===== config.mk =====
export PLATFORM = ihp-sg13g2
export DESIGN_NAME = iob_wrq
export DESIGN_NICKNAME = d
export VERILOG_FILES = /design/src/rtl/iob_wrq.sv
export SDC_FILE = /design/constraint.sdc
export NUM_CORES = 1
export LEC_CHECK = 0
export ABC_AREA = 1
export BUFFER_PORTS_ARGS = -buffer_cell sg13g2_buf_2
export CORE_MARGIN = 20
export CORE_UTILIZATION = 45
export CTS_BUF_LIST = sg13g2_buf_8
export DETAILED_ROUTE_END_ITERATION = 12
export PLACE_DENSITY = 0.75
export SYNTH_ARGS = -nofsm -noshare
export SYNTH_HDL_FRONTEND = slang
export SYNTH_SLANG_ARGS = --single-unit

===== constraint.sdc =====
create_clock -name CLK -period 7.9 [get_ports CLK]
set_input_delay 1.185 -clock CLK [delete_from_list [all_inputs] [get_ports CLK]]
set_output_delay 1.185 -clock CLK [all_outputs]
set_load 0.05 [all_outputs]

===== src/rtl/iob_wrq.sv =====
// Posted-write queue between the FSB slave side and the IO bus master.
// Writes are acknowledged once queued, drained in order; reads wait for an empty queue.
module iob_wrq #(
  parameter int DEPTH = 4,
  parameter int AW    = 23,
  parameter bit POST  = 1'b1
) (
  input  logic                     CLK,
  input  logic                     RES,
  input  logic                     REQ,
  input  logic                     RW,
  input  logic [AW:1]              A,
  input  logic [15:0]              D,
  input  logic                     LDS,
  input  logic                     UDS,
  output logic                     READY,
  output logic                     BERR,
  output logic [15:0]              RDATA,
  output logic                     IOREQ,
  output logic                     IORW,
  output logic [AW:1]              IOA,
  output logic [15:0]              IOD,
  output logic                     IOL,
  output logic                     IOU,
  input  logic                     IOACT,
  input  logic                     IODONE,
  input  logic                     IOBERR,
  input  logic [15:0]              IORDATA,
  output logic [$clog2(DEPTH):0]   COUNT,
  output logic                     EMPTY,
  output logic                     FULL,
  output logic [2:0]               dbgState
);

  localparam int PW = $clog2(DEPTH);
  localparam int CW = PW + 1;
  localparam int EW = AW + 18;

  // FSB handshake: REQ is a one-cycle strobe honoured only in IDLE; each
  // accepted cycle ends with exactly one READY or BERR pulse. IO side: IOREQ
  // holds until IOACT is sampled, the cycle stays in flight until IODONE.
  typedef enum logic [2:0] {IDLE, WFULL, WSYNC, RDRAIN, RBUSY} stateT;

  stateT         state, stateNext;
  logic [EW-1:0] mem [DEPTH];
  logic [PW-1:0] head, tail, headNext;
  logic [EW-1:0] reqEntry, pushEntry, headEntry, issueEntry;
  logic [CW-1:0] countAfterPop, countNext;
  logic          inFlight, curRead, errp, pendPush;
  logic          doneNow, popNow, push, canIssue, issueRead, issueWrite;
  logic          readyNext, berrNext, errpClr, latchReq, setPend, loadRdata, pushIdle;

  assign dbgState      = state;
  assign doneNow       = IODONE & inFlight;
  assign popNow        = doneNow & ~curRead;
  assign push          = pushIdle | pendPush;
  assign pushEntry     = pendPush ? reqEntry : {A, D, UDS, LDS};
  assign countAfterPop = COUNT - CW'(popNow);
  assign countNext     = countAfterPop + CW'(push);
  assign headNext      = head + PW'(popNow);
  assign canIssue      = ~inFlight | doneNow;
  // A read goes out only once every earlier write has completed.
  assign issueRead     = (state == RDRAIN) & canIssue & (countAfterPop == '0) & ~pendPush;
  assign issueWrite    = canIssue & ~issueRead & ((countAfterPop != '0) | push);
  // Entry written this cycle becomes the head when the queue is otherwise empty.
  assign headEntry     = (countAfterPop == '0) ? pushEntry : mem[headNext];
  assign issueEntry    = issueRead ? reqEntry : headEntry;

  always_comb begin
    stateNext = state;
    readyNext = 1'b0;
    berrNext  = 1'b0;
    errpClr   = 1'b0;
    latchReq  = 1'b0;
    setPend   = 1'b0;
    loadRdata = 1'b0;
    pushIdle  = 1'b0;
    case (state)
      IDLE: begin
        if (REQ && !pendPush) begin
          if (errp) begin
            berrNext = 1'b1;
            errpClr  = 1'b1;
          end else if (RW) begin
            latchReq  = 1'b1;
            stateNext = RDRAIN;
          end else if (!FULL) begin
            pushIdle = 1'b1;
            if (POST) readyNext = 1'b1;
            else      stateNext = WSYNC;
          end else begin
            latchReq  = 1'b1;
            stateNext = WFULL;
          end
        end
      end
      WFULL: begin
        // The stalled write enters the slot freed by this pop on the next cycle.
        if (popNow) begin
          setPend = 1'b1;
          if (POST) begin
            readyNext = 1'b1;
            stateNext = IDLE;
          end else begin
            stateNext = WSYNC;
          end
        end
      end
      WSYNC: begin
        if (popNow && !pendPush) begin
          if (IOBERR) berrNext  = 1'b1;
          else        readyNext = 1'b1;
          stateNext = IDLE;
        end
      end
      RDRAIN: begin
        if (issueRead) stateNext = RBUSY;
      end
      RBUSY: begin
        if (doneNow && curRead) begin
          if (IOBERR) begin
            berrNext = 1'b1;
          end else begin
            readyNext = 1'b1;
            loadRdata = 1'b1;
          end
          stateNext = IDLE;
        end
      end
      default: stateNext = IDLE;
    endcase
  end

  always_ff @(posedge CLK) begin
    if (push) mem[tail] <= pushEntry;
  end

  always_ff @(posedge CLK or posedge RES) begin
    if (RES) begin
      state    <= IDLE;
      head     <= '0;
      tail     <= '0;
      COUNT    <= '0;
      EMPTY    <= 1'b1;
      FULL     <= 1'b0;
      READY    <= 1'b0;
      BERR     <= 1'b0;
      RDATA    <= '0;
      IOREQ    <= 1'b0;
      IORW     <= 1'b0;
      IOA      <= '0;
      IOD      <= '0;
      IOL      <= 1'b0;
      IOU      <= 1'b0;
      inFlight <= 1'b0;
      curRead  <= 1'b0;
      errp     <= 1'b0;
      pendPush <= 1'b0;
      reqEntry <= '0;
    end else begin
      state    <= stateNext;
      READY    <= readyNext;
      BERR     <= berrNext;
      pendPush <= setPend;
      head     <= headNext;
      COUNT    <= countNext;
      EMPTY    <= (countNext == '0);
      FULL     <= (countNext == CW'(DEPTH));
      if (push)      tail     <= tail + PW'(1);
      if (latchReq)  reqEntry <= {A, D, UDS, LDS};
      if (loadRdata) RDATA    <= IORDATA;
      if (popNow && IOBERR && POST) errp <= 1'b1;
      else if (errpClr)             errp <= 1'b0;
      if (issueRead || issueWrite) begin
        IOREQ    <= 1'b1;
        IORW     <= issueRead;
        inFlight <= 1'b1;
        curRead  <= issueRead;
        IOA      <= issueEntry[EW-1:18];
        IOD      <= issueEntry[17:2];
        IOU      <= issueEntry[1];
        IOL      <= issueEntry[0];
      end else begin
        if (IOACT)   IOREQ    <= 1'b0;
        if (doneNow) inFlight <= 1'b0;
      end
    end
  end

endmodule


==> results.json, run 1 <==
{
  "final_area_um2": 29000,
  "portBuffers": 132,
  "whs_path_depth": 2,
  "wl_metal4_um": 1620,
  "post_cts_resized": 0,
  "ant_nets": 0,
  "numCtsBuffers": 45,
  "routed_wl_um": 48900,
  "drt-wirelength-per-cell_um": 25.0,
  "final_cell_mix": "nand2_1 (380), dfrbpq_1 (281), o21ai_1 (194), tiehi (164), buf_1 (155)",
  "yosysWarnings": 1,
  "crit_fanout": 8,
  "syn_to_final_growth_pct": 13.1,
  "critPathCaptureType": "flip-flop",
  "grt_pass1_vias": 11300,
  "setup_violations": 0,
  "final_common_cell": "nand2_1",
  "root_buffer": "buf_8",
  "setup_tns_ns": 0,
  "grt_pass1_wl_um": 76700,
  "reg2reg_to": "IOD[15]$_DFFE_PP0P_",
  "stdcell_count": 1960,
  "dpl_cell_area_um2": 27800,
  "clk_pin_slew_worst_paths_ns": 0.03,
  "finalNetCount": 2020,
  "start_util_pct": 45.9,
  "layout_setup_ws_ns": 4.95,
  "rows": 62,
  "dp.cells": 1909,
  "max_freq_mhz": 339,
  "worstPathRequired_ns": 8.04,
  "antenna_found_initial": 0,
  "drt_pre_antenna_iters": 5,
  "reg2reg_from": "dbgState[1]$_DFFE_PP0P_",
  "io_pins": 133,
  "intPower_uw": 2810,
  "cts_buffer_depth": 3,
  "min_period_ns": 2.95,
  "clk_latency_ns": 0.29,
  "drv_fanout": 0,
  "switching_share_pct": 28.8,
  "drc": 0,
  "ys_types": 28,
  "htree_num_levels": 3,
  "drive_gt1_share_pct": 10.7,
  "grt_start_max_net_pins": 9,
  "final_hold_viol_count": 0,
  "slew_viol_final": 0,
  "fillers": 3162,
  "status": "finished, final reports clean",
  "maxCapViolCount": 0,
  "die-area_um2": 77600,
  "irDropWorstVdd_mv": 9.01,
  "coreArea_um2": 55800,
  "startpoint_type": "input pin",
  "post-route-period-util_pct": 37.3,
  "synth_seq_area_share_pct": 53.7,
  "postSynthCellCount": 1563,
  "r2r_cells": 11,
  "grt-ovfl-total": 0,
  "hold_class": "flip-flop to flip-flop",
  "seq_power_share_pct": 52.8,
  "regToRegSetupSlack_ns": 5.66,
  "grt_use_total_pct": 8.21,
  "antennaDiodeCount": 0,
  "first_iter_violations": 607,
  "startpoint": "REQ",
  "min-delay-start": "IOA[8]$_DFFE_PP0P_",
  "worst_slew_pin_slew_ns": 0.744,
  "clockPowerShare_pct": 20.8,
  "rsz0062_at_grt": "no",
  "avgSynthCellArea_um2": 16.4,
  "postCtsSetupRepairBufs": 0,
  "dr_total_vias": 11300,
  "power_density_nw_per_um2": 137,
  "synth_seq_cells": 281,
  "combPwrFrac_pct": 26.4,
  "cts_sinks": 281,
  "dp_slack_ns": 4.68,
  "wl_metal2_um": 26000,
  "hold_end": "IOA[8]$_DFFE_PP0P_",
  "postCtsHoldBufs": 0,
  "relSlewSlack_pct": 70.3,
  "cts_tree": "done",
  "p_leak_uw": 1.81,
  "p_sw_uw": 1140,
  "arrival_ns": 3.09,
  "hpwlAfterDp_um": 38400,
  "n_tap_cell": 0,
  "via_per_inst": 5.74,
  "fin_skew_ns": 0.00809,
  "dieHeight_um": 279,
  "synth_area_um2": 25600,
  "dr_wl_metal3_um": 21300,
  "die_w_um": 279,
  "path_class": "input pin to flip-flop",
  "place_congestion": 0.493
}
-- worst max-delay path, cell delays in order --
cell	delay (ns)
buf_2	0.06
inv_1	0.04
nor3_1	0.13
nand3_1	0.16
nand2_2	0.13
nand2_2	0.09
nor2_1	0.21
buf_1	0.22
buf_1	0.23
buf_1	0.28
buf_1	0.22
nand2_1	0.08
o21ai_1	0.06
-- area by class of cell --
cell class / instances / area, µm² / area share, %
sequential: 281 / 13800 / 47.5
clock buffer: 49 / 1160 / 3.99
multi-input combinational: 1024 / 9640 / 33.3
timing repair buffer: 287 / 2320 / 8.02
tie: 164 / 1190 / 4.11
inverter: 153 / 867 / 2.99
clock inverter: 2 / 23.6 / 0.0814
-- per-layer routing --
layer   GRT usage, %  vias up  part of all wire, %
Metal1             -     5922                    -
Metal2          21.0     5050                   53
Metal3          12.7      276                   43
Metal4        0.0611        2                  3.3
Metal5             0        -                0.027
-- registers in the layout, summed over array words and instances (netlist names) --
| signal | flops |
|---|---|
| BERR | 1 |
| COUNT | 3 |
| mem | 164 |
| pendPush | 1 |
| tail | 2 |
| EMPTY | 1 |
| curRead | 1 |
| IOA | 23 |
| FULL | 1 |
| dbgState | 3 |
| reqEntry | 41 |
| IOD | 16 |
| IOREQ | 1 |
| inFlight | 1 |
| IOU | 1 |
| READY | 1 |
| RDATA | 16 |
| head | 2 |
| errp | 1 |
| IOL | 1 |
-- worst max-delay path by stage --
stage | slack, ns | endpoint
after CTS | 4.98 | mem[0][0]$_DFFE_PP_
final | 4.95 | mem[1][2]$_DFFE_PP_
after global placement | 4.76 | mem[0][0]$_DFFE_PP_
after detailed placement | 4.68 | mem[0][0]$_DFFE_PP_
after floorplan | 4.50 | BERR$_DFF_PP0_
after global routing | 4.81 | mem[2][16]$_DFFE_PP_
-- kinds of logic (layout without fill, tap and decap cells) --
logic type	Yosys count	in the layout	synth area share [%]
buffers and inverters	257	491	8.58
XOR/XNOR	8	8	0.453
multiplexers	111	111	7.86
other	1	164	0.0283
AO/OA/AOI/OAI	236	236	8.57
flip-flops	281	281	53.7
AND/OR/NAND/NOR	669	669	20.8
-- per-stage QoR --
| step | power [µW] | hold WS [ns] | util (%) |
|---|---|---|---|
| after floorplan | 2890 | 0.276 | - |
| after global placement | 3130 | 0.283 | 49.8 |
| after detailed placement | 3150 | 0.285 | 49.8 |
| after CTS | 3970 | 0.296 | 51.9 |
| after global routing | 4140 | 0.302 | 51.9 |
| final | 3960 | 0.291 | 51.9 |
-- power by group through the flow --
stage	clock network [µW]	logic, µW	registers (µW)
6_report	822	1050	2090
5_1_grt	885	1150	2100
4_1_cts	830	1050	2090
3_5_place_dp	0	1040	2110
3_3_place_gp	0	1020	2110
2_1_floorplan	0	612	2280
-- synth_stat cells (all sizes together) --
master,instances,area [µm²]
nand2,388,2840
dfrbpq,281,13800
o21ai,194,1760
inv,153,867
nand3,136,1230
mux2,111,2010
buf,104,1330
nor2,54,396
nor2b,49,448
a21oi,42,435
nor3,35,325
xnor2,8,116
nor4,3,32.7
nand2b,2,18.1
and2,1,9.07
nand4,1,10.9
tiehi,1,7.26
(Power assumes the default switching activity.)
==> inputs of run 2 (changes only) <==
==> constraint.sdc (replaced) <==
create_clock -name CLK -period 2.8 [get_ports CLK]
set_input_delay 0.42 -clock CLK [delete_from_list [all_inputs] [get_ports CLK]]
set_output_delay 0.42 -clock CLK [all_outputs]
set_load 0.05 [all_outputs]
==> run 2 against run 1 <==
Via count up 0.63%; count of clock-buffer cells in the layout unchanged; first-iteration DRC count down 19%; clock skew up 0.0044 ns; critical path depth down 1; combinational power rose to 2.8 times the previous value; worst setup slack worse by 4.2 ns; total power rose to 2.8 times the previous value; critical endpoint is now IOD[15]$_DFFE_PP0P_; utilization up 0.44 points.
==> results.json, run 2 (synthesized netlist as in run 1, its figures left out) <==
{
  "status": "finished, final reports clean",
  "hold_end": "IOREQ$_DFFE_PP0P_",
  "final_area_um2": 29200,
  "top_register": "mem",
  "rows": 62,
  "drv_fanout": 0,
  "largest_reg_flops": 164,
  "clockPowerShare_pct": 20.8,
  "antenna_found_initial": 0,
  "post-route-period-util_pct": 73.6,
  "setup_violations": 0,
  "max_freq_mhz": 485,
  "p_sw_uw": 3170,
  "seq_power_share_pct": 53.1,
  "min_period_ns": 2.06,
  "wl_metal4_um": 1880,
  "startpoint_type": "flip-flop",
  "grt_pass1_wl_um": 76700,
  "dieHeight_um": 279,
  "grt_use_total_pct": 8.20,
  "drt_pre_antenna_iters": 5,
  "critPathCaptureType": "flip-flop",
  "first_iter_violations": 493,
  "dpl_cell_area_um2": 28000,
  "via_per_inst": 5.70,
  "fin_skew_ns": 0.0125,
  "final_common_cell": "nand2_1",
  "portBuffers": 132,
  "n_tap_cell": 0,
  "htree_num_levels": 3,
  "reg2reg_to": "IOD[15]$_DFFE_PP0P_",
  "syn_to_final_growth_pct": 14.1,
  "start_util_pct": 45.9,
  "antennaDiodeCount": 0,
  "regToRegSetupSlack_ns": 0.74,
  "reg_top3": "mem x164, reqEntry x41, IOA x23",
  "setup_tns_ns": 0,
  "intPower_uw": 7950,
  "worstPathRequired_ns": 2.96,
  "drive_gt1_share_pct": 11.3,
  "cts_tree": "done",
  "arrival_ns": 2.22,
  "root_buffer": "buf_8",
  "finalNetCount": 2045,
  "place_congestion": 0.490,
  "min-delay-start": "IOACT",
  "ant_nets": 0,
  "maxCapViolCount": 0,
  "reg2reg_from": "pendPush$_DFF_PP0_",
  "hpwlAfterDp_um": 37800,
  "numCtsBuffers": 45,
  "final_hold_viol_count": 0,
  "wl_metal2_um": 25500,
  "p_total_uw": 11100,
  "crit_fanout": 8,
  "rsz0062_at_grt": "no",
  "dp_slack_ns": 0.522,
  "postCtsSetupRepairBufs": 0,
  "clk_latency_ns": 0.29,
  "final_cell_mix": "nand2_1 (380), dfrbpq_1 (281), o21ai_1 (194), buf_1 (166), tiehi (164)",
  "slew_viol_final": 0,
  "coreArea_um2": 55800,
  "relSlewSlack_pct": 75.3,
  "hold_class": "input pin to flip-flop",
  "clk_pin_slew_worst_paths_ns": 0.03,
  "stdcell_count": 1986,
  "die_w_um": 279,
  "r2r_cells": 12,
  "p_leak_uw": 1.80,
  "combPwrFrac_pct": 26.1,
  "startpoint": "pendPush$_DFF_PP0_",
  "dp.cells": 1934,
  "drt-wirelength-per-cell_um": 24.6,
  "worst_slew_pin_slew_ns": 0.619,
  "whs_path_depth": 2,
  "dr_wl_metal3_um": 21400,
  "irDropWorstVdd_mv": 12.1,
  "post_cts_resized": 0,
  "drc": 0,
  "io_pins": 133,
  "routed_wl_um": 48800,
  "grt_start_max_net_pins": 9,
  "switching_share_pct": 28.5,
  "layout_setup_ws_ns": 0.739,
  "grt_pass1_vias": 11300,
  "die-area_um2": 77600,
  "power_density_nw_per_um2": 381,
  "postCtsHoldBufs": 0,
  "dr_total_vias": 11300,
  "grt-ovfl-total": 0,
  "cts_sinks": 281,
  "cts_buffer_depth": 3,
  "path_class": "flip-flop to flip-flop"
}
==> run 2: worst max-delay path, stage by stage (launching register included) <==
cell and delay [ns]:
dfrbpq_1 0.21, buf_1 0.22, buf_1 0.27, buf_1 0.22, buf_1 0.18, buf_1 0.18
nand2_1 0.08, o21ai_1 0.14, nor2b_1 0.16, nor3_1 0.05, nor2_1 0.07, nand2_1 0.11
nand2_1 0.05
==> run 2: final cells by class <==
cell class / instances / area, µm²
inverter: 153 / 867
tie: 164 / 1190
clock buffer: 49 / 1160
fill: 3152 / 26600
clock inverter: 3 / 23.6
sequential: 281 / 13800
timing repair buffer: 312 / 2570
multi-input combinational: 1024 / 9640
==> run 2: how the worst max path moves through the flow <==
stage                                     end  cells after the start  slack, ns
after floorplan                BERR$_DFF_PP0_                      1       0.17
after global placement     IOD[8]$_DFFE_PP0P_                     13       0.62
after detailed placement   IOD[8]$_DFFE_PP0P_                     13       0.52
after CTS                 IOD[15]$_DFFE_PP0P_                     12       0.71
after global routing      IOD[15]$_DFFE_PP0P_                     12       0.51
final                     IOD[15]$_DFFE_PP0P_                     12       0.74
==> run 2: stage by stage <==
stage | hold WS (ns) | util (%)
3_5_place_dp | 0.283 | 50.2
6_report | 0.284 | 52.4
2_1_floorplan | 0.276 | -
3_3_place_gp | 0.282 | 50.2
4_1_cts | 0.259 | 52.4
5_1_grt | 0.244 | 52.4
==> run 2: power groups by stage <==
stage	clock (µW)	sequential [µW]	combinational, µW
final	2310	5910	2910
after global routing	2490	5930	3240
after CTS	2340	5910	2930
after detailed placement	0	5960	2910
after global placement	0	5960	2860
after floorplan	0	6430	1730
==> run 2: routing by layer <==
| metal | vias up | global-route usage [%] | share of wire, % |
|---|---|---|---|
| Metal1 | 5959 | - | - |
| Metal2 | 5067 | 20.7 | 52 |
| Metal3 | 295 | 12.8 | 44 |
| Metal4 | 0 | 0.150 | 3.9 |
| Metal5 | - | 0 | 0 |
==> inputs of run 3 (changes only) <==
--- a/config.mk
+++ b/config.mk
@@ -11,7 +11,7 @@
 export CORE_UTILIZATION = 45
 export CTS_BUF_LIST = sg13g2_buf_8
 export DETAILED_ROUTE_END_ITERATION = 12
-export PLACE_DENSITY = 0.75
+export PLACE_DENSITY = 0.77
 export SYNTH_ARGS = -nofsm -noshare
 export SYNTH_HDL_FRONTEND = slang
 export SYNTH_SLANG_ARGS = --single-unit
==> constraint.sdc (replaced) <==
create_clock -name CLK -period 1.85 [get_ports CLK]
set_input_delay 0.2775 -clock CLK [delete_from_list [all_inputs] [get_ports CLK]]
set_output_delay 0.2775 -clock CLK [all_outputs]
set_load 0.05 [all_outputs]
==> run 3 against run 2 <==
Via count rose by 1.1%; register-to-register slack got worse by 0.56 ns; utilization rose by 0.47 points; critical endpoint is now mem[1][21]$_DFFE_PP_; largest power group unchanged.
==> results.json, run 3 (synthesized netlist as in run 1, its figures left out) <==
{
  "ant_nets": 0,
  "multiInputGateArea_um2": 9640,
  "final_cell_mix": "nand2_1 (380), dfrbpq_1 (281), o21ai_1 (194), tiehi (164), buf_1 (159)",
  "portBuffers": 132,
  "r2r_cells": 8,
  "crit_fanout": 8,
  "grt-ovfl-total": 0,
  "post-route-period-util_pct": 90.4,
  "fin_util_pct": 52.8,
  "final_hold_viol_count": 0,
  "root_buffer": "buf_8",
  "die_w_um": 279,
  "worst_slew_pin_slew_ns": 0.387,
  "grt_pass1_vias": 11600,
  "cts_buffer_depth": 3,
  "grt_pass1_wl_um": 77800,
  "critPathCaptureType": "flip-flop",
  "clk_latency_ns": 0.29,
  "top_layer": "Metal5",
  "drt_pre_antenna_iters": 5,
  "post_cts_resized": 0,
  "fillers": 3110,
  "cts_sinks": 281,
  "coreArea_um2": 55800,
  "reg_top3": "mem x164, reqEntry x41, IOA x23",
  "dr_total_vias": 11400,
  "dpl_cell_area_um2": 28300,
  "arrival_ns": 1.83,
  "drv_fanout": 0,
  "via_per_inst": 5.72,
  "final_common_cell": "nand2_1",
  "slew_viol_final": 0,
  "io_pins": 133,
  "grt_use_total_pct": 8.35,
  "hpwlAfterDp_um": 39000,
  "top_register": "mem",
  "dr_wl_metal3_um": 22400,
  "dp.cells": 1948,
  "drt-wirelength-per-cell_um": 25.0,
  "finalNetCount": 2059,
  "n_tap_cell": 0,
  "whs_path_depth": 2,
  "fin_skew_ns": 0.00996,
  "dieHeight_um": 279,
  "syn_to_final_growth_pct": 15.1,
  "clk_pin_slew_worst_paths_ns": 0.03,
  "min-delay-start": "IOACT",
  "regToRegSetupSlack_ns": 0.18,
  "path_class": "flip-flop to flip-flop",
  "rows": 62,
  "antenna_found_initial": 0,
  "postCtsSetupRepairBufs": 0,
  "start_util_pct": 45.9,
  "reg2reg_to": "mem[1][21]$_DFFE_PP_",
  "hold_class": "input pin to flip-flop",
  "first_iter_violations": 583,
  "wl_metal4_um": 1780,
  "place_congestion": 0.493,
  "routed_wl_um": 50000,
  "antennaDiodeCount": 0,
  "largest_reg_flops": 164,
  "reg2reg_from": "pendPush$_DFF_PP0_",
  "die-area_um2": 77600,
  "status": "finished, final reports clean",
  "relSlewSlack_pct": 84.6,
  "setup_violations": 0,
  "wl_metal2_um": 25900,
  "seq_area_um2": 13800,
  "final_area_um2": 29500,
  "cts_tree": "done",
  "postCtsHoldBufs": 0,
  "min_period_ns": 1.67,
  "setup_tns_ns": 0,
  "hold_end": "IOREQ$_DFFE_PP0P_",
  "timing.hold.ws_ns": 0.164,
  "grt_start_max_net_pins": 9,
  "max_freq_mhz": 598,
  "power_density_nw_per_um2": 578,
  "numCtsBuffers": 45,
  "maxCapViolCount": 0,
  "irDropWorstVdd_mv": 11.4,
  "drive_gt1_share_pct": 12.3,
  "startpoint_type": "flip-flop",
  "rsz0062_at_grt": "no",
  "drc": 0,
  "p_leak_uw": 1.80,
  "htree_num_levels": 3,
  "stdcell_count": 1999,
  "worstPathRequired_ns": 2.01
}
## run 3: cell count changes in the layout (fill, tap and decap cells not counted)
cell | before | now
buf_1 | 166 | 159
buf_2 | 142 | 154
buf_4 | 2 | 3
buf_8 | 51 | 59
inv_1 | 147 | 146
inv_4 | 4 | 3
inv_8 | 1 | 2
## run 3: worst max-delay path by stage
stage | slack, ns | depth (start not counted) | from | to
after floorplan | 0.34 | 1 | RES | BERR$_DFF_PP0_
after global placement | 0.14 | 12 | IODONE | IOA[1]$_DFFE_PP0P_
after detailed placement | 0.11 | 14 | IODONE | IOD[11]$_DFFE_PP0P_
after CTS | 0.18 | 10 | pendPush$_DFF_PP0_ | IOU$_DFFE_PP0P_
after global routing | 0.03 | 11 | curRead$_DFFE_PP0P_ | IOA[2]$_DFFE_PP0P_
final | 0.18 | 8 | pendPush$_DFF_PP0_ | mem[1][21]$_DFFE_PP_
## run 3: worst max-delay path: stages, from the launching register on
cell      delay (ns)
dfrbpq_1        0.27
nor3_1          0.18
nand3_1         0.16
nand2_2         0.13
nand2_2         0.09
nor2_1          0.15
buf_8           0.14
buf_1           0.21
mux2_1          0.22
## run 3: per-stage QoR
step                power, µW  setup slack (ns)
floorplan               12300             0.339
global placement        13500             0.141
detailed placement      13600             0.108
CTS                     17100             0.183
global route            17800            0.0295
finish                  17000             0.178
## run 3: routing by layer
metal   vias up  global-route usage [%]
Metal2     5175                    20.4
Metal4        2                   0.228
Metal5        -                       0
Metal3      269                    13.5
Metal1     5994                       -
## run 3: power by group
part / internal [µW] / switching [µW]
clock network: 1960 / 1520
registers: 8750 / 208
logic: 1410 / 3170
total: 12100 / 4900
## run 3: layout make-up
| class | count | share of cell area (%) |
|---|---|---|
| timing repair buffer | 326 | 9.60 |
| multi-input combinational | 1024 | 32.7 |
| sequential | 281 | 46.7 |
| clock buffer | 49 | 3.92 |
| tie | 164 | 4.04 |
| inverter | 153 | 2.95 |
| clock inverter | 2 | 0.0800 |
